`src/rtl/l1_cache_pkg.sv`:
```
// Shared L1 cache types: MSHR entry record, rw encoding, line-address helpers.
// Latency: n/a (types and pure functions only).
// Backpressure: n/a.
package l1_cache_pkg;

    localparam int L1_ADDR_W = 32;
    localparam int L1_DATA_W = 32;

    localparam logic RW_READ  = 1'b0;
    localparam logic RW_WRITE = 1'b1;

    typedef struct packed {
        logic [L1_ADDR_W-1:0] addr;
        logic                 rw;
        logic [L1_DATA_W-1:0] wdata;
        logic                 valid;
    } mshr_entry_t;

    // Line number: byte address with the line offset shifted out.
    function automatic logic [L1_ADDR_W-1:0] line_addr(input logic [L1_ADDR_W-1:0] addr,
                                                       input int offset_w);
        return addr >> offset_w;
    endfunction

    // Line-aligned byte address: low offset_w bits forced to zero.
    function automatic logic [L1_ADDR_W-1:0] line_base(input logic [L1_ADDR_W-1:0] addr,
                                                       input int offset_w);
        return (addr >> offset_w) << offset_w;
    endfunction

endpackage

```
`src/rtl/l1_mshr_queue_if.sv`:
```
// Bundle between lookup stage / miss FSM (master) and the MSHR queue (slave).
// Latency: n/a (wires only).
// Backpressure: full/block tell the master to stop allocating.
// Ports: lk_* lookup, alloc* allocation, mshr_read_next/get/del FSM strobes,
//        issue_* / get_* entry data, status flags and count back to the master.
interface l1_mshr_queue_if #(
    parameter int DEPTH  = 4,
    parameter int ADDR_W = 32,
    parameter int DATA_W = 32
);
    localparam int CNT_W = $clog2(DEPTH) + 1;

    logic              lk_valid;
    logic [ADDR_W-1:0] lk_addr;
    logic              alloc;
    logic              alloc_rw;
    logic [DATA_W-1:0] alloc_wdata;
    logic              mshr_read_next;
    logic              mshr_get;
    logic              mshr_del;
    logic [ADDR_W-1:0] issue_addr;
    logic              issue_rw;
    logic [ADDR_W-1:0] get_addr;
    logic              get_rw;
    logic [DATA_W-1:0] get_wdata;
    logic              mshr_empty;
    logic              mshr_idle;
    logic              full;
    logic              block;
    logic              same_line;
    logic              prev_read;
    logic [CNT_W-1:0]  count;

    modport master (
        output lk_valid, lk_addr, alloc, alloc_rw, alloc_wdata,
               mshr_read_next, mshr_get, mshr_del,
        input  issue_addr, issue_rw, get_addr, get_rw, get_wdata,
               mshr_empty, mshr_idle, full, block, same_line, prev_read, count
    );

    modport slave (
        input  lk_valid, lk_addr, alloc, alloc_rw, alloc_wdata,
               mshr_read_next, mshr_get, mshr_del,
        output issue_addr, issue_rw, get_addr, get_rw, get_wdata,
               mshr_empty, mshr_idle, full, block, same_line, prev_read, count
    );

endinterface

```
`src/rtl/mshr_line_cam.sv`:
```
// DEPTH-way line-address comparator: lookup line vs every valid MSHR entry.
// Latency: combinational.
// Backpressure: none.
// Ports: lk_addr lookup byte address, entry_addr/entry_vld per-entry state, hit per-entry match.
module mshr_line_cam
    import l1_cache_pkg::*;
#(
    parameter int DEPTH    = 4,
    parameter int ADDR_W   = 32,
    parameter int OFFSET_W = 4
) (
    input  logic [ADDR_W-1:0]            lk_addr,
    input  logic [DEPTH-1:0][ADDR_W-1:0] entry_addr,
    input  logic [DEPTH-1:0]             entry_vld,
    output logic [DEPTH-1:0]             hit
);

    logic [L1_ADDR_W-1:0] lk_line;

    assign lk_line = line_addr(L1_ADDR_W'(lk_addr), OFFSET_W);

    always_comb begin
        hit = '0;
        for (int i = 0; i < DEPTH; i++) begin
            hit[i] = entry_vld[i] &&
                     (line_addr(L1_ADDR_W'(entry_addr[i]), OFFSET_W) == lk_line);
        end
    end

endmodule

```
`src/rtl/l1_mshr_queue.sv`:
```
// MSHR queue: in-order miss allocation, issue to L2, retire on fill.
// Latency: issue_*/get_*/status registered, valid the cycle after the strobe; same_line/block combinational.
// Backpressure: alloc dropped while full; block asks the processor to stall.
// Ports: clock, reset (async active-low), mq slave side of l1_mshr_queue_if.
module l1_mshr_queue
    import l1_cache_pkg::*;
#(
    parameter int DEPTH    = 4,
    parameter int ADDR_W   = L1_ADDR_W,
    parameter int DATA_W   = L1_DATA_W,
    parameter int OFFSET_W = 4
) (
    input  logic          clock,
    input  logic          reset,
    l1_mshr_queue_if.slave mq
);

    localparam int PTR_W = $clog2(DEPTH);
    localparam int CNT_W = PTR_W + 1;

    mshr_entry_t ent [DEPTH];

    logic [PTR_W-1:0] wr_ptr, iss_ptr, ret_ptr;
    logic [CNT_W-1:0] n_valid, n_unissued;
    logic [CNT_W-1:0] n_valid_nxt, n_unissued_nxt;

    logic full_q, empty_q, idle_q, prev_read_q;

    logic has_unissued, has_issued;
    logic alloc_ok, rd_ok, get_ok, del_ok;

    logic [DEPTH-1:0][ADDR_W-1:0] cam_addr;
    logic [DEPTH-1:0]             cam_vld;
    logic [DEPTH-1:0]             cam_hit;
    logic                         same_line;

    // Issued entries are those between ret_ptr and iss_ptr.
    assign has_unissued = (n_unissued != '0);
    assign has_issued   = (n_valid != n_unissued);

    // full_q reflects the state before this cycle's del, so alloc+del while full drops the alloc.
    assign alloc_ok = mq.lk_valid & mq.alloc & ~full_q;
    assign rd_ok    = mq.mshr_read_next & has_unissued;
    assign get_ok   = mq.mshr_get & has_issued;
    assign del_ok   = mq.mshr_del & has_issued;

    assign n_valid_nxt    = n_valid + CNT_W'(alloc_ok) - CNT_W'(del_ok);
    assign n_unissued_nxt = n_unissued + CNT_W'(alloc_ok) - CNT_W'(rd_ok);

    always_comb begin
        cam_addr = '0;
        cam_vld  = '0;
        for (int i = 0; i < DEPTH; i++) begin
            cam_addr[i] = ADDR_W'(ent[i].addr);
            cam_vld[i]  = ent[i].valid;
        end
    end

    mshr_line_cam #(
        .DEPTH   (DEPTH),
        .ADDR_W  (ADDR_W),
        .OFFSET_W(OFFSET_W)
    ) u_cam (
        .lk_addr   (mq.lk_addr),
        .entry_addr(cam_addr),
        .entry_vld (cam_vld),
        .hit       (cam_hit)
    );

    assign same_line    = mq.lk_valid & (|cam_hit);
    assign mq.same_line = same_line;
    // A write to a line with a pending miss must wait so the fill does not overwrite it.
    assign mq.block     = full_q | (same_line & (mq.alloc_rw == RW_WRITE));

    assign mq.full       = full_q;
    assign mq.mshr_empty = empty_q;
    assign mq.mshr_idle  = idle_q;
    assign mq.prev_read  = prev_read_q;
    assign mq.count      = n_valid;

    // Entry storage. wr_ptr and ret_ptr only coincide when empty (no del) or full (no alloc).
    always_ff @(posedge clock or negedge reset) begin
        if (!reset) begin
            for (int i = 0; i < DEPTH; i++) begin
                ent[i] <= '0;
            end
        end else begin
            if (del_ok) begin
                ent[ret_ptr].valid <= 1'b0;
            end
            if (alloc_ok) begin
                ent[wr_ptr] <= '{addr:  L1_ADDR_W'(mq.lk_addr),
                                 rw:    mq.alloc_rw,
                                 wdata: L1_DATA_W'(mq.alloc_wdata),
                                 valid: 1'b1};
            end
        end
    end

    // Pointers, counters and registered status.
    always_ff @(posedge clock or negedge reset) begin
        if (!reset) begin
            wr_ptr      <= '0;
            iss_ptr     <= '0;
            ret_ptr     <= '0;
            n_valid     <= '0;
            n_unissued  <= '0;
            full_q      <= 1'b0;
            empty_q     <= 1'b1;
            idle_q      <= 1'b1;
            prev_read_q <= 1'b0;
        end else begin
            wr_ptr     <= wr_ptr + PTR_W'(alloc_ok);
            iss_ptr    <= iss_ptr + PTR_W'(rd_ok);
            ret_ptr    <= ret_ptr + PTR_W'(del_ok);
            n_valid    <= n_valid_nxt;
            n_unissued <= n_unissued_nxt;
            full_q     <= (n_valid_nxt == CNT_W'(DEPTH));
            empty_q    <= (n_unissued_nxt == '0);
            idle_q     <= (n_valid_nxt == '0);
            if (alloc_ok) begin
                prev_read_q <= (mq.alloc_rw == RW_READ);
            end else if (del_ok && (n_valid_nxt == '0)) begin
                prev_read_q <= 1'b0;
            end
        end
    end

    // Issue and retire data registers; they hold when the strobe is ignored.
    always_ff @(posedge clock or negedge reset) begin
        if (!reset) begin
            mq.issue_addr <= '0;
            mq.issue_rw   <= 1'b0;
            mq.get_addr   <= '0;
            mq.get_rw     <= 1'b0;
            mq.get_wdata  <= '0;
        end else begin
            if (rd_ok) begin
                mq.issue_addr <= ADDR_W'(line_base(ent[iss_ptr].addr, OFFSET_W));
                mq.issue_rw   <= ent[iss_ptr].rw;
            end
            // Reads the entry as it stands before any same-cycle del.
            if (get_ok) begin
                mq.get_addr  <= ADDR_W'(ent[ret_ptr].addr);
                mq.get_rw    <= ent[ret_ptr].rw;
                mq.get_wdata <= DATA_W'(ent[ret_ptr].wdata);
            end
        end
    end

endmodule

```
`src/flat_wrapper.sv`:
```
// flat-port wrapper written by rule: the top's interface ports become plain ports
module l1_mshr_queue_flat import l1_cache_pkg::*;
#(
    parameter int DEPTH    = 4,
    parameter int ADDR_W   = L1_ADDR_W,
    parameter int DATA_W   = L1_DATA_W,
    parameter int OFFSET_W = 4
)
  (clock, reset, mq_lk_valid, mq_lk_addr, mq_alloc, mq_alloc_rw, mq_alloc_wdata, mq_mshr_read_next, mq_mshr_get, mq_mshr_del, mq_issue_addr, mq_issue_rw, mq_get_addr, mq_get_rw, mq_get_wdata, mq_mshr_empty, mq_mshr_idle, mq_full, mq_block, mq_same_line, mq_prev_read, mq_count);
  l1_mshr_queue_if #(.DEPTH(DEPTH), .ADDR_W(ADDR_W), .DATA_W(DATA_W)) mq_i ();
  input  logic clock;
  input  logic reset;
  input wire logic [$bits(mq_i.lk_valid)-1:0] mq_lk_valid;
  input wire logic [$bits(mq_i.lk_addr)-1:0] mq_lk_addr;
  input wire logic [$bits(mq_i.alloc)-1:0] mq_alloc;
  input wire logic [$bits(mq_i.alloc_rw)-1:0] mq_alloc_rw;
  input wire logic [$bits(mq_i.alloc_wdata)-1:0] mq_alloc_wdata;
  input wire logic [$bits(mq_i.mshr_read_next)-1:0] mq_mshr_read_next;
  input wire logic [$bits(mq_i.mshr_get)-1:0] mq_mshr_get;
  input wire logic [$bits(mq_i.mshr_del)-1:0] mq_mshr_del;
  output wire logic [$bits(mq_i.issue_addr)-1:0] mq_issue_addr;
  output wire logic [$bits(mq_i.issue_rw)-1:0] mq_issue_rw;
  output wire logic [$bits(mq_i.get_addr)-1:0] mq_get_addr;
  output wire logic [$bits(mq_i.get_rw)-1:0] mq_get_rw;
  output wire logic [$bits(mq_i.get_wdata)-1:0] mq_get_wdata;
  output wire logic [$bits(mq_i.mshr_empty)-1:0] mq_mshr_empty;
  output wire logic [$bits(mq_i.mshr_idle)-1:0] mq_mshr_idle;
  output wire logic [$bits(mq_i.full)-1:0] mq_full;
  output wire logic [$bits(mq_i.block)-1:0] mq_block;
  output wire logic [$bits(mq_i.same_line)-1:0] mq_same_line;
  output wire logic [$bits(mq_i.prev_read)-1:0] mq_prev_read;
  output wire logic [$bits(mq_i.count)-1:0] mq_count;
  assign mq_i.lk_valid = mq_lk_valid;
  assign mq_i.lk_addr = mq_lk_addr;
  assign mq_i.alloc = mq_alloc;
  assign mq_i.alloc_rw = mq_alloc_rw;
  assign mq_i.alloc_wdata = mq_alloc_wdata;
  assign mq_i.mshr_read_next = mq_mshr_read_next;
  assign mq_i.mshr_get = mq_mshr_get;
  assign mq_i.mshr_del = mq_mshr_del;
  assign mq_issue_addr = mq_i.issue_addr;
  assign mq_issue_rw = mq_i.issue_rw;
  assign mq_get_addr = mq_i.get_addr;
  assign mq_get_rw = mq_i.get_rw;
  assign mq_get_wdata = mq_i.get_wdata;
  assign mq_mshr_empty = mq_i.mshr_empty;
  assign mq_mshr_idle = mq_i.mshr_idle;
  assign mq_full = mq_i.full;
  assign mq_block = mq_i.block;
  assign mq_same_line = mq_i.same_line;
  assign mq_prev_read = mq_i.prev_read;
  assign mq_count = mq_i.count;
  l1_mshr_queue #(.DEPTH(DEPTH), .ADDR_W(ADDR_W), .DATA_W(DATA_W), .OFFSET_W(OFFSET_W)) u_core (.clock(clock), .reset(reset), .mq(mq_i));
endmodule
```
`config.mk`:
```
export PLATFORM = asap7
export DESIGN_NAME = l1_mshr_queue_flat
export DESIGN_NICKNAME = d
export VERILOG_FILES = /design/src/rtl/l1_cache_pkg.sv /design/src/rtl/l1_mshr_queue_if.sv /design/src/rtl/mshr_line_cam.sv /design/src/rtl/l1_mshr_queue.sv /design/src/flat_wrapper.sv
export SDC_FILE = /design/constraint.sdc
export NUM_CORES = 1
export LEC_CHECK = 0
export BUFFER_PORTS_ARGS = -buffer_cell BUFx2_ASAP7_75t_R
export CAP_MARGIN = 10
export CORE_UTILIZATION = 65
export CORNER = TC
export DETAILED_ROUTE_END_ITERATION = 10
export GPL_TIMING_DRIVEN = 0
export PLACE_DENSITY_LB_ADDON = 0.05
export SYNTH_ARGS = -nofsm -noshare
export SYNTH_HDL_FRONTEND = slang
export SYNTH_SLANG_ARGS = --single-unit
```
`constraint.sdc`:
```
# times in ps, capacitances in fF
create_clock -name clock -period 730 [get_ports clock]
set_input_delay 36.5 -clock clock [delete_from_list [all_inputs] [get_ports clock]]
set_output_delay 36.5 -clock clock [all_outputs]
set_load 2 [all_outputs]
```
# Word-level counts from Yosys, hierarchy flattened

Index checks and enable logic that the tools add are counted.

Flip-flop bits (word level): 374
Bits of input ports: 72
Output and inout bits: 107
Logic and storage cells: 89

Add/sub/neg operators: 7
Magnitude comparators: 5
Equal/unequal tests: 6
Multiplexer cells: 16
Bitwise logic cells: 13
Reduce and logical (&&, ||, !) cells: 12

Operator list:

| kind                                                                         | number |
|---|---|
| 264-bit bitwise mux                                                          | 2 |
| 264-bit 2-to-1 mux                                                           | 2 |
| 66-bit 2-to-1 mux                                                            | 5 |
| 66-bit binary-select mux with 2-bit select                                   | 2 |
| 66-bit demux with 2-bit select                                               | 2 |
| 28-bit equality test                                                         | 4 |
| 3-bit greater-or-equal comparator, second input constant                     | 3 |
| 2-bit inverter with 3-bit output                                             | 3 |
| 1-bit bitwise AND                                                            | 7 |
| 1-bit logical AND                                                            | 7 |
| 2-bit by 1-bit adder with 2-bit output                                       | 3 |
| 3-bit by 1-bit adder with 3-bit output                                       | 2 |
| 3-bit zero test                                                              | 2 |
| 3-bit by 1-bit less-than comparator with 1-bit output, second input constant | 2 |
| 3-bit by 1-bit subtractor with 3-bit output                                  | 2 |
| 4-bit OR reduction                                                           | 1 |
| 3-bit equality test, second input constant                                   | 1 |
| 1-bit 2-to-1 mux                                                             | 3 |
| 3-bit inequality test                                                        | 1 |
| 3-bit nonzero test                                                           | 1 |
| 1-bit inverter                                                               | 2 |
| 2-bit nonzero test                                                           | 1 |
| 1-bit bitwise OR                                                             | 1 |

# Logic depth before layout (Yosys ltp)

Gate-level depths: netlist of run 1.

Depth after elaboration: 9
Depth in mapped cells: 10

# Cells and area by module

From an unflattened synthesis of run 1, not the netlist that was laid out.

Cell total of the unflattened synthesis: 2209
Area, all modules: 304.766 µm²

Modules (own cells, without submodules):

| module        | instances | cells an instance | area each (µm²) | sequential area each (µm²) |
|---|---|---|---|---|
| l1_mshr_queue | 1         | 2013              | 282.050         | 141.776 |
| mshr_line_cam | 1         | 196               | 22.716          | 0.000 |

# Worst setup path after synthesis of run 1

Ideal clock, no wire load.

Kind: reg2reg
From: register u_core.n_valid[1] (netlist: u_core.mq.count[1])
To: register u_core.prev_read_q (netlist: u_core.mq.prev_read)
Arrival time: 370.6 ps
Required time: 705.9 ps
Setup slack: 335.2 ps
Stages on the path, launching flop included: 10
Clock period less this slack: 394.8 ps
Path through: DFFASRHQNx1 > XOR2x2 > OR3x2 > AND2x2 > XNOR2x1 > AND2x2 > FAx1 > AND4x1 > OR3x1 > OAI21x1

Word-level cells in the longest chain between the ends: 6
Elaborated cells on any way between the ends: 7
Those cells by class: add/sub: 2; eq/ne: 1; bitwise: 1; reduce/logical: 3

RTL lines:

| what                                                                                           | line                 | text |
|---|---|---|
| start, declared                                                                                | l1_mshr_queue.sv:24  | `logic [CNT_W-1:0] n_valid, n_unissued;` |
| start signal, assigned                                                                         | l1_mshr_queue.sv:116 | `n_valid <= n_valid_nxt;` |
| parallel branches: the longest is 4 deep, another holds 3-bit by 1-bit adder with 3-bit output | n/a                  |  |
| 1-bit logical AND *                                                                            | l1_mshr_queue.sv:123 | `end else if (del_ok && (n_valid_nxt == '0)) begin` |
| 2-bit nonzero test (no line) *                                                                 | n/a                  |  |
| end signal, assigned                                                                           | l1_mshr_queue.sv:122 | `prev_read_q <= (mq.alloc_rw == RW_READ);` |
| end, declared                                                                                  | l1_mshr_queue.sv:27  | `logic full_q, empty_q, idle_q, prev_read_q;` |

Every way passes the cells marked *.
A chain may end at the register's enable or synchronous reset.

# Worst setup path after layout of run 1

Same ends and word-level chain as after synthesis.

==> results of run 1 <==
==> area by class of cell <==
| class | count | area [um^2] | area share [%] |
|---|---|---|---|
| flip-flops and latches | 374 | 142 | 40.0 |
| multi-input cells | 1308 | 131 | 37.0 |
| repair buffers | 324 | 25.2 | 7.10 |
| tie cells | 378 | 16.5 | 4.66 |
| plain buffers | 171 | 15.7 | 4.44 |
| inverters | 250 | 10.9 | 3.08 |
| clock buffers | 34 | 8.41 | 2.37 |
| well taps | 158 | 4.61 | 1.30 |
| clock inverters | 2 | 0.394 | 0.111 |
==> critical path, delay by kind of cell (launching register included) <==
family	cells	cell delay [ps]
and+or+nand+nor	5	167
adders and majority gates	1	82
DFF	1	81
xor gates and xnor gates	2	69
buffers and inverters	1	20
AOI/OAI and AO/OA	1	9
==> report_power, final <==
part	switching [uW]	leakage [uW]	total (uW)	internal, uW
logic	912	0.159	1900	989
registers	284	0.0659	1360	1070
clock network	210	0.0131	450	240
==> cell families (layout without fill, tap and decap cells) <==
kind of cell | after synthesis | count (layout) | synth area share (%)
DFF | 374 | 374 | 47.3
buffers and inverters | 421 | 781 | 8.90
and+or+nand+nor | 627 | 627 | 18.6
xor gates and xnor gates | 75 | 75 | 4.13
AOI/OAI and AO/OA | 604 | 604 | 20.9
other | 2 | 378 | 0.0292
adders and majority gates | 2 | 2 | 0.136
==> Yosys cell counts (8+ instances only) <==
library cell	n
BUFx3_ASAP7_75t_R	30
AND4x1_ASAP7_75t_R	24
OA211x2_ASAP7_75t_R	197
OA21x2_ASAP7_75t_R	110
XOR2x2_ASAP7_75t_R	37
INVx1_ASAP7_75t_R	250
DFFASRHQNx1_ASAP7_75t_R	374
XNOR2x2_ASAP7_75t_R	14
AOI22x1_ASAP7_75t_R	9
BUFx6f_ASAP7_75t_R	27
NOR2x1_ASAP7_75t_R	192
AO21x1_ASAP7_75t_R	254
XOR2x1_ASAP7_75t_R	21
NAND2x1_ASAP7_75t_R	210
OR2x2_ASAP7_75t_R	8
BUFx4f_ASAP7_75t_R	20
AND3x1_ASAP7_75t_R	14
BUFx2_ASAP7_75t_R	94
OR3x1_ASAP7_75t_R	98
AND2x2_ASAP7_75t_R	69
==> worst min path at each step <==
stage                                  to  cells after the start               start  slack (ps)
floorplan            u_core.mq.mshr_empty                      0               reset          10
global placement        u_core.cam_vld[0]                      1   u_core.cam_vld[0]          57
detailed placement  u_core.mq.get_addr[7]                      1               reset          37
CTS                   u_core.cam_addr[82]                      4      mq_lk_addr[18]         0.8
global route               u_core.ent[98]                      4  mq_alloc_wdata[31]         0.3
finish                      u_core.ent[4]                      4   mq_alloc_wdata[3]           4
==> stage by stage <==
| stage | power [uW] | hold slack [ps] | cells | worst slack, ps |
|---|---|---|---|---|
| global placement | 3180 | 57.3 | 2792 | -273 |
| CTS | 3670 | 0.778 | 2997 | 281 |
| floorplan | 2830 | 9.83 | 2481 | 335 |
| detailed placement | 3210 | 36.6 | 2796 | 303 |
| finish | 3710 | 3.82 | 2999 | 278 |
| global route | 3800 | 0.308 | 2999 | 265 |
==> per-layer routing <==
layer  up-vias  GRT usage, %  wire (um)
M5          11          4.04        295
M4         267          3.79       1280
M1        7966             -          -
M2       12700          39.3       2320
M6           4        0.0222         14
M3        2449          36.6       4070
M7           -         0.202         11
==> state kept, by name, summed over array words and instances (netlist names) <==
signal,count
u_core.ent,132
u_core.n_unissued,3
u_core.ret_ptr,2
u_core.iss_ptr,2
u_core.wr_ptr,2
u_core.mq.mshr_empty,1
u_core.mq.get_rw,1
u_core.mq.count,3
u_core.mq.get_wdata,32
u_core.mq.mshr_idle,1
u_core.mq.issue_rw,1
u_core.mq.get_addr,32
u_core.mq.prev_read,1
u_core.mq.issue_addr,28
u_core.mq.full,1
u_core.cam_addr,128
u_core.cam_vld,4
==> impl_summary.log, run 1 <==
INFO  metric outcome = completed
INFO  metric total_grt_usage = 17.1%
INFO  metric routed-via-count = roughly 23000
INFO  metric vias_per_instance = 7.80
INFO  metric powerDensity = 10400 nW/um^2
INFO  metric fp.dieH = 23.5 um
INFO  metric synth_area_leader_cell = DFFASRHQNx1_ASAP7_75t_R
INFO  metric layout_worst_path_cycle_share = between 60 and 70%
INFO  metric dp.final_hpwl = 5640 um
INFO  metric post_synth_main_area_contributors = DFFASRHQNx1_ASAP7_75t_R 47%, OA211x2_ASAP7_75t_R 7.7%, AO21x1_ASAP7_75t_R 7.4%
INFO  metric tightestPinTransition = 201 ps
INFO  metric initial_core_util = between 60 and 70%
INFO  metric synthesis.area_per_instance = between 0.1 and 0.15 um^2
INFO  metric timing.slew.headroom = between 30 and 40%
INFO  metric mostFrequentLayoutCells = 416 x BUFx2_ASAP7_75t_R, 374 x DFFASRHQNx1_ASAP7_75t_R, 374 x TIEHIx1_ASAP7_75t_R, 254 x AO21x1_ASAP7_75t_R, 250 x INVx1_ASAP7_75t_R
INFO  metric grt_pass1_wl = ~12000 um
INFO  metric cp.required = about 800 ps
INFO  metric capture_point_of_the_critical_path = u_core.mq.prev_read
INFO  metric placement.cell_area = about 330 um^2
INFO  metric ys.flop_type = DFFASRHQNx1_ASAP7_75t_R
INFO  metric timing_max_transition_violations_final = 0
INFO  metric layout_commonest_cell = BUFx2_ASAP7_75t_R
INFO  metric portBuffers = 153
INFO  metric dr.pass1.iters = 4
INFO  metric standby_leakage_power = roughly 0.24 uW
INFO  metric max_fanout_on_critical_path = 6
INFO  metric clk_transition_reported_paths = around 17 ps
INFO  metric boundaryPins = 179
INFO  metric synth-warning-count = 1
INFO  metric final.min_clock_period = about 450 ps
INFO  metric design.final.nets = roughly 2900
INFO  metric max_freq = roughly 2200 MHz
INFO  metric critical_path.cell_chain = XOR2x2 > OR3x2 > AND2x2 > XNOR2x1 > AND2x2 > FAx1 > AND4x1 > OR3x1 > OAI21x1 > BUFx2
INFO  metric postSynthCellCount = approximately 2100
INFO  metric grt_start_max_net_pins = 100
INFO  metric synth.lib_cells_used.distinct = 42
INFO  metric finalSetupViolations = 0
INFO  metric timing.final.hold_violations = 0
INFO  metric critPathLaunch = u_core.mq.count[1]
INFO  metric root_buffer = BUFx8_ASAP7_75t_R
INFO  metric crit_slowest_cell = FAx1_ASAP7_75t_R
INFO  metric share_of_post_route_cells_with_drive_strength_above_1 = roughly 34%
INFO  metric r2r_end = u_core.mq.prev_read
INFO  metric cpMostUsedCell = AND2x2_ASAP7_75t_R
INFO  metric delay_contributed_by_the_slowest_stage_of_the_critical_path = 82 ps
INFO  metric yosys_register_bits = roughly 370
INFO  metric area_of_the_mapped_netlist = roughly 300 um^2
INFO  metric via_count_of_the_first_global_routing_pass = between 20000 and 25000
INFO  metric h_tree_depth_reported_by_cts = 1
INFO  metric synth.top_cell.area_share = a little under half
INFO  metric finish.utilization = 77.6%
INFO  metric cts_tree = done
INFO  metric ctsHoldBuffers = around 170
INFO  metric reg2regPathDepth = 10
INFO  metric remaining_drc_errors = 0
INFO  metric worstSetupPathType = flip-flop to flip-flop
INFO  metric die-width = between 20 and 25 um
INFO  metric fin_area = 355 um^2
INFO  metric r2r_setup_slack = ~280 ps
INFO  metric worst_ir_drop_vdd = around 6.4 mV
INFO  metric cts-buffers-inserted = 21
INFO  metric max_cap_violations = 0
INFO  metric synth.yosys.seq_area_share = between 40 and 50%
INFO  metric postCtsSetupBuffers = 0
INFO  metric clk-insertion-delay-late = between 90 and 100 ps
INFO  metric placement_rows = slightly below 80
INFO  metric fin_tns_setup = 0 ps
INFO  metric core_area = around 460 um^2
INFO  metric design.die.area = ~550 um^2
INFO  metric ctsLongestPathBuffers = 3
INFO  metric detailedRoute.firstIterationViolations = between 800 and 900
INFO  metric area.growth.synth_to_final = 18.4%
INFO  metric cts_resized = 0
INFO  metric globalRouteOverflowTotal = 0
INFO  metric cts.sinks = about 370
INFO  metric routed_wl = 8000 um
INFO  metric critical_path.reg2reg.startpoint = u_core.mq.count[1]
INFO  metric drt.antenna.violating_nets = 0
INFO  metric rsz_0062_raised_after_global_routing = no
INFO  metric setup.worst_path.start_class = flip-flop
INFO  metric antennaDiodeCount = 0
INFO  metric num-fill-cells = roughly 2300
INFO  metric fin_worst_skew = approximately 9.6 ps
INFO  metric place_congestion = a little over 0.6
INFO  metric timing.critical_path.arrival = between 500 and 600 ps
INFO  metric asyncSetResetFlopFracSynth = 100%
INFO  metric kind_of_capture_point_of_the_worst_setup_path = flip-flop
INFO  metric wl_per_cell = about 2.7 um
INFO  metric holdCritPathClass = input port to flip-flop
(Power assumes the default switching activity.)
==> inputs of run 2 (changes only) <==
--- a/config.mk
+++ b/config.mk
@@ -7,7 +7,7 @@
 export LEC_CHECK = 0
 export BUFFER_PORTS_ARGS = -buffer_cell BUFx2_ASAP7_75t_R
 export CAP_MARGIN = 10
-export CORE_UTILIZATION = 65
+export CORE_UTILIZATION = 61
 export CORNER = TC
 export DETAILED_ROUTE_END_ITERATION = 10
 export GPL_TIMING_DRIVEN = 0
==> constraint.sdc (replaced) <==
# times in ps, capacitances in fF
create_clock -name clock -period 420 [get_ports clock]
set_input_delay 21 -clock clock [delete_from_list [all_inputs] [get_ports clock]]
set_output_delay 21 -clock clock [all_outputs]
set_load 2 [all_outputs]
==> run 2 against run 1 <==
Compared with the run above:
- the run now ends with negative hold slack unresolved
- clock power is 70% higher
- first-iteration DRC count is 12% lower
- non-clock buffer count is 100 higher
- sequential cell count stayed put
- clock skew is 3.5 ps higher
- worst setup slack worse by 270 ps
- register-to-register slack worse by 270 ps
- largest cell class unchanged
- largest power group unchanged
==> impl_summary.log, run 2 (same netlist as run 1, synthesis figures left out) <==
INFO  metric max_freq = about 2400 MHz
INFO  metric critical_path.cell_chain = XOR2x1 > AND4x1 > AND4x1 > AND4x1 > OR4x1 > AO31x2 > BUFx3
INFO  metric design.die.area = between 500 and 600 um^2
INFO  metric cpMostUsedCell = AND4x1_ASAP7_75t_R
INFO  metric remaining_drc_errors = 0
INFO  metric worst_ir_drop_vdd = 7.10 mV
INFO  metric clk-insertion-delay-late = 97 ps
INFO  metric routed_wl = roughly 8000 um
INFO  metric dp.final_hpwl = between 5000 and 6000 um
INFO  metric path_buf_inv = 1
INFO  metric fin_hold_ws = -6.01 ps
INFO  metric place_congestion = slightly below 0.7
INFO  metric grt_pass1_wl = ~12000 um
INFO  metric placement_rows = 81
INFO  metric num-fill-cells = around 2500
INFO  metric fin_worst_skew = 13.1 ps
INFO  metric detailroute.wirelength.m3 = approximately 4100 um
INFO  metric fin_tns_setup = 0 ps
INFO  metric layout_commonest_cell = BUFx2_ASAP7_75t_R
INFO  metric powerDensity = approximately 18000 nW/um^2
INFO  metric outcome = finished, violations left
INFO  metric crit_slowest_cell = DFFASRHQNx1_ASAP7_75t_R
INFO  metric dr.pass1.iters = 4
INFO  metric initial_core_util = around three fifths
INFO  metric final_cells = slightly above 3000
INFO  metric grt_start_max_net_pins = 99
INFO  metric max_cap_violations = 0
INFO  metric h_tree_depth_reported_by_cts = 1
INFO  metric wl_per_cell = between 2 and 3 um
INFO  metric mostFrequentLayoutCells = 499 x BUFx2_ASAP7_75t_R, 374 x DFFASRHQNx1_ASAP7_75t_R, 374 x TIEHIx1_ASAP7_75t_R, 254 x AO21x1_ASAP7_75t_R, 250 x INVx1_ASAP7_75t_R
INFO  metric total_grt_usage = between 10% and 20%
INFO  metric violations = negative hold slack
INFO  metric worstSetupPathType = flip-flop to primary output
INFO  metric cp.required = between 300 and 400 ps
INFO  metric root_buffer = BUFx8_ASAP7_75t_R
INFO  metric timing.final.hold_violations = 6
INFO  metric max_fanout_on_critical_path = 4
INFO  metric holdCritPathClass = input port to async pin
INFO  metric ctsLongestPathBuffers = 3
INFO  metric vias_per_instance = around 7.7
INFO  metric timing_max_transition_violations_final = 0
INFO  metric design.final.nets = between 3000 and 4000
INFO  metric setup.worst_path.start_class = flip-flop
INFO  metric placement.cell_area = between 300 and 400 um^2
INFO  metric core_area = between 400 and 500 um^2
INFO  metric via_count_of_the_first_global_routing_pass = around 21000
INFO  metric fin_area = 362 um^2
INFO  metric timing.critical_path.arrival = about 400 ps
INFO  metric cts.sinks = 374
INFO  metric finish.utilization = between 70% and 80%
INFO  metric routedLengthm2 = 2460 um
INFO  metric rsz_0062_raised_after_global_routing = no
INFO  metric finalSetupViolations = 0
INFO  metric numPlacedInstances = 2800
INFO  metric globalRouteOverflowTotal = 0
INFO  metric critical_path.top_delay_family = simple AND/OR/NAND/NOR gates
INFO  metric kind_of_capture_point_of_the_worst_setup_path = primary output
INFO  metric boundaryPins = 179
INFO  metric layout_worst_path_cycle_share = 98.5%
INFO  metric routed-via-count = about 24000
INFO  metric die-width = between 20 and 25 um
INFO  metric detailedRoute.firstIterationViolations = 728
INFO  metric largest-register = u_core.ent
INFO  metric area.growth.synth_to_final = 20.7%
INFO  metric tightestPinTransition = between 200 and 300 ps
INFO  metric timing.slew.headroom = 16.5%
INFO  metric delay_contributed_by_the_slowest_stage_of_the_critical_path = just under 80 ps
INFO  metric clk_transition_reported_paths = 21 ps
INFO  metric drt.antenna.violating_nets = 0
INFO  metric m4_wl_post_dr = around 1300 um
INFO  metric largest_register_ffs = ~130
INFO  metric standby_leakage_power = 0.244 uW
INFO  metric final.min_clock_period = 414 ps
INFO  metric share_of_post_route_cells_with_drive_strength_above_1 = between 30% and 40%
INFO  metric cts-buffers-inserted = 21
INFO  metric cts_tree = done
INFO  metric antennaDiodeCount = 0
INFO  metric fp.dieH = 24.2 um
INFO  metric portBuffers = between 150 and 200
==> run 2: final timing paths <==
kind	from	endpoint	slack, ps	cells past startpoint
setup / recovery	u_core.cam_addr[37]	mq_block	6	7
hold / removal	reset	u_core.mq.issue_addr[27]	-6	3
setup reg to reg	u_core.mq.count[1]	u_core.mq.prev_read	12	9
hold reg to reg	u_core.cam_vld[0]	u_core.cam_vld[0]	59	1
max in group asynchronous	reset	u_core.mq.get_wdata[26]	156	5
min in group clock	mq_alloc_wdata[25]	u_core.ent[26]	-0.4	5
==> run 2: cell type report <==
type | instances | area, um^2 | area share (%)
clock inverter | 4 | 0.335 | 0.0927
tap | 162 | 4.72 | 1.31
sequential | 374 | 142 | 39.2
inverter | 250 | 10.9 | 3.02
multi-input combinational | 1308 | 131 | 36.3
buffer | 171 | 15.7 | 4.35
clock buffer | 31 | 7.86 | 2.17
timing repair buffer | 424 | 32.7 | 9.04
tie | 378 | 16.5 | 4.57
==> run 2: where the power goes <==
| part | switching (uW) | internal, uW |
|---|---|---|
| registers | 482 | 1860 |
| clock network | 371 | 393 |
| logic | 1640 | 1810 |
==> run 2: worst min-delay path: stages <==
cell and delay [ps]:
BUFx2_ASAP7_75t_R 14, BUFx8_ASAP7_75t_R 20, BUFx2_ASAP7_75t_R 80
==> run 2: metal layers <==
layer | up-vias | global-route usage [%] | share of wire [%]
M6 | 0 | 0 | 0.024
M3 | 2331 | 35.1 | 50
M4 | 258 | 4.50 | 16
M7 | - | 0 | 0
M5 | 8 | 4.46 | 3.9
M1 | 8160 | - | -
M2 | 13000 | 37.8 | 30
==> run 2: through the flow <==
| step | worst slack (ps) | total power [uW] |
|---|---|---|
| final | 6.15 | 6560 |
| after global routing | 0.364 | 6720 |
| after CTS | 0.779 | 6470 |
| after global placement | -542 | 5540 |
| after floorplan | 25.2 | 4930 |
| after detailed placement | -7.58 | 5590 |
==> run 2: what timing repair did <==
item | in CTS | in global routing
hold buffers | 249 | 2
pin swaps | 0 | 4
setup buffers | 4 | 12
hold endpoints to repair | 469 | 3
setup endpoints to repair | 3 | 2
gates resized for setup | 0 | 1
==> inputs of run 3 (changes only) <==
--- a/config.mk
+++ b/config.mk
@@ -7,7 +7,7 @@
 export LEC_CHECK = 0
 export BUFFER_PORTS_ARGS = -buffer_cell BUFx2_ASAP7_75t_R
 export CAP_MARGIN = 10
-export CORE_UTILIZATION = 61
+export CORE_UTILIZATION = 40
 export CORNER = TC
 export DETAILED_ROUTE_END_ITERATION = 10
 export GPL_TIMING_DRIVEN = 0
==> run 3 against run 2 <==
Compared with the run above:
- the run now ends clean
- register-to-register slack better by 5 ps
- clock-buffer cell count is 5 higher
- sequential share of layout area is 0.85 points lower
- clock skew is 4.2 ps lower
- sequential power hardly changed
- sequential cell count stayed put
- combinational power is 1% higher
- largest cell class unchanged
- non-clock buffer count is 52 higher
- critical path depth stayed put
- final cell count is 4.8% higher
- critical path type unchanged
- routed wire length is 13% higher
- clock power is 11% higher
==> impl_summary.log, run 3 (same netlist as run 1, synthesis figures left out) <==
INFO  metric design.final.nets = around 3100
INFO  metric grt_pass1_wl = approximately 13000 um
INFO  metric timing_max_transition_violations_final = 0
INFO  metric globalRouteOverflowTotal = 0
INFO  metric clk_transition_reported_paths = between 15 and 20 ps
INFO  metric total_grt_usage = 12.6%
INFO  metric root_buffer = BUFx8_ASAP7_75t_R
INFO  metric vias_per_instance = between 7 and 8
INFO  metric timing.final.hold_violations = 0
INFO  metric area.growth.synth_to_final = 23.4%
INFO  metric cp.required = roughly 400 ps
INFO  metric drt.antenna.violating_nets = 0
INFO  metric via_count_of_the_first_global_routing_pass = 20800
INFO  metric setup.worst_path.start_class = flip-flop
INFO  metric largest_register_ffs = approximately 130
INFO  metric boundaryPins = between 150 and 200
INFO  metric routed-via-count = around 24000
INFO  metric powerDensity = ~18000 nW/um^2
INFO  metric wl_per_cell = around 2.9 um
INFO  metric detailedRoute.firstIterationViolations = just over 600
INFO  metric fin_area = between 300 and 400 um^2
INFO  metric routed_wl = about 9300 um
INFO  metric core_area = about 750 um^2
INFO  metric kind_of_capture_point_of_the_worst_setup_path = primary output
INFO  metric remaining_drc_errors = 0
INFO  metric placement.cell_area = 337 um^2
INFO  metric grt_start_max_net_pins = slightly below 100
INFO  metric dp.final_hpwl = roughly 6300 um
INFO  metric dr.pass1.iters = 4
INFO  metric finish.utilization = between 40% and 50%
INFO  metric initial_core_util = about 40%
INFO  metric worstSetupPathType = flip-flop to primary output
INFO  metric max_fanout_on_critical_path = 2
INFO  metric antennaDiodeCount = 0
INFO  metric finalSetupViolations = 0
INFO  metric layout_commonest_cell = BUFx2_ASAP7_75t_R
INFO  metric placement_rows = between 100 and 150
INFO  metric max_cap_violations = 0
INFO  metric share_of_post_route_cells_with_drive_strength_above_1 = between 30 and 40%
INFO  metric tightestPinTransition = 234 ps
INFO  metric rsz_0062_raised_after_global_routing = yes
INFO  metric delay_contributed_by_the_slowest_stage_of_the_critical_path = ~67 ps
INFO  metric num-fill-cells = between 4000 and 5000
INFO  metric outcome = completed
INFO  metric mostFrequentLayoutCells = 548 x BUFx2_ASAP7_75t_R, 374 x DFFASRHQNx1_ASAP7_75t_R, 374 x TIEHIx1_ASAP7_75t_R, 254 x AO21x1_ASAP7_75t_R, 250 x INVx1_ASAP7_75t_R
INFO  metric final.min_clock_period = approximately 420 ps
INFO  metric max_freq = 2380 MHz
INFO  metric cts-buffers-inserted = 24
INFO  metric design.die.area = ~860 um^2
INFO  metric die-width = just under 30 um
INFO  metric fp.dieH = just under 30 um
INFO  metric worst_ir_drop_vdd = 7.81 mV
INFO  metric portBuffers = roughly 150
INFO  metric fin_hold_ws = between 6 and 7 ps
INFO  metric cts.sinks = 374
INFO  metric timing.slew.headroom = about 27%
INFO  metric layout_worst_path_cycle_share = between 90% and 100%
INFO  metric cpMostUsedCell = AND4x1_ASAP7_75t_R
INFO  metric holdCritPathClass = input port to flip-flop
INFO  metric critical_path.cell_chain = XOR2x2 > AND4x1 > AND5x2 > AND4x1 > OR4x1 > AO31x2 > BUFx6f
INFO  metric ctsLongestPathBuffers = 3
INFO  metric crit_slowest_cell = DFFASRHQNx1_ASAP7_75t_R
INFO  metric standby_leakage_power = between 0.2 and 0.3 uW
INFO  metric fin_worst_skew = between 8 and 9 ps
INFO  metric h_tree_depth_reported_by_cts = 1
INFO  metric cts_tree = done
INFO  metric clk-insertion-delay-late = between 90 and 100 ps
INFO  metric largest-register = u_core.ent
INFO  metric place_congestion = around 0.6
INFO  metric timing.critical_path.arrival = roughly 400 ps
run 3: cell count changes in the layout (fill, tap and decap cells not counted), sizes merged:
cell | before | now
BUF | 626 | 683
INV | 254 | 255
run 3: area by class of cell:
class | count | area, um^2 | area share [%]
Buffer | 171 | 15.7 | 4.26
Clock inverter | 5 | 0.437 | 0.118
Inverter | 250 | 10.9 | 2.96
Tap cell | 253 | 7.38 | 1.99
Sequential cell | 374 | 142 | 38.3
Tie cell | 378 | 16.5 | 4.47
Clock buffer | 36 | 9.11 | 2.46
Multi-Input combinational cell | 1308 | 131 | 35.5
Timing Repair Buffer | 476 | 36.7 | 9.93
run 3: critical path, delay by kind of cell, from the launching register on:
kind | cells | cell delay, ps
buf+inv | 1 | 18
compound gates | 1 | 27
simple gates | 4 | 139
xor+xnor | 1 | 44
flops | 1 | 67
run 3: worst paths after layout:
kind / startpoint / endpoint / slack [ps] / depth (start not counted)
worst max-delay path: u_core.cam_addr[23] / mq_block / 0.5 / 7
worst min-delay path: mq_lk_valid / u_core.mq.prev_read / 7 / 5
worst max register to register: u_core.mq.count[1] / u_core.mq.prev_read / 16 / 9
worst min register to register: u_core.cam_vld[0] / u_core.cam_vld[0] / 57 / 1
max in group asynchronous: reset / u_core.ent[148] / 193 / 8
min in group asynchronous: reset / u_core.mq.issue_addr[12] / 12 / 6
run 3: report_power, final:
group / leakage (uW) / switching [uW] / total [uW] / internal [uW]
clock network: 0.0145 / 395 / 851 / 456
logic: 0.170 / 1670 / 3500 / 1830
registers: 0.0659 / 475 / 2340 / 1860
total: 0.251 / 2540 / 6690 / 4150
run 3: layer usage:
| metal | vias up | global-route usage, % | wire (um) |
|---|---|---|---|
| M1 | 8273 | - | - |
| M2 | 13800 | 30.4 | 3520 |
| M3 | 1592 | 26.8 | 4700 |
| M4 | 197 | 1.92 | 823 |
| M5 | 2 | 2.18 | 226 |
| M6 | 2 | 0 | 0 |
| M7 | - | 0 | 3 |
run 3: through the flow:
step / setup slack, ps / std cells / total power (uW) / setup TNS [ps]
final: 0.477 / 3251 / 6690 / 0
after global routing: -7.56 / 3251 / 6890 / -7.56
after global placement: -605 / 2887 / 5630 / -116694
after CTS: -8.30 / 3236 / 6650 / -8.30
after floorplan: 25.2 / 2481 / 4930 / 0
after detailed placement: -9.03 / 2891 / 5640 / -9.03
run 3: what timing repair did:
action | CTS | global route
setup endpoints to repair | 3 | 2
hold buffers | 297 | 2
hold endpoints to repair | 359 | 3
pin swaps | 3 | 7
setup buffers | 7 | 13
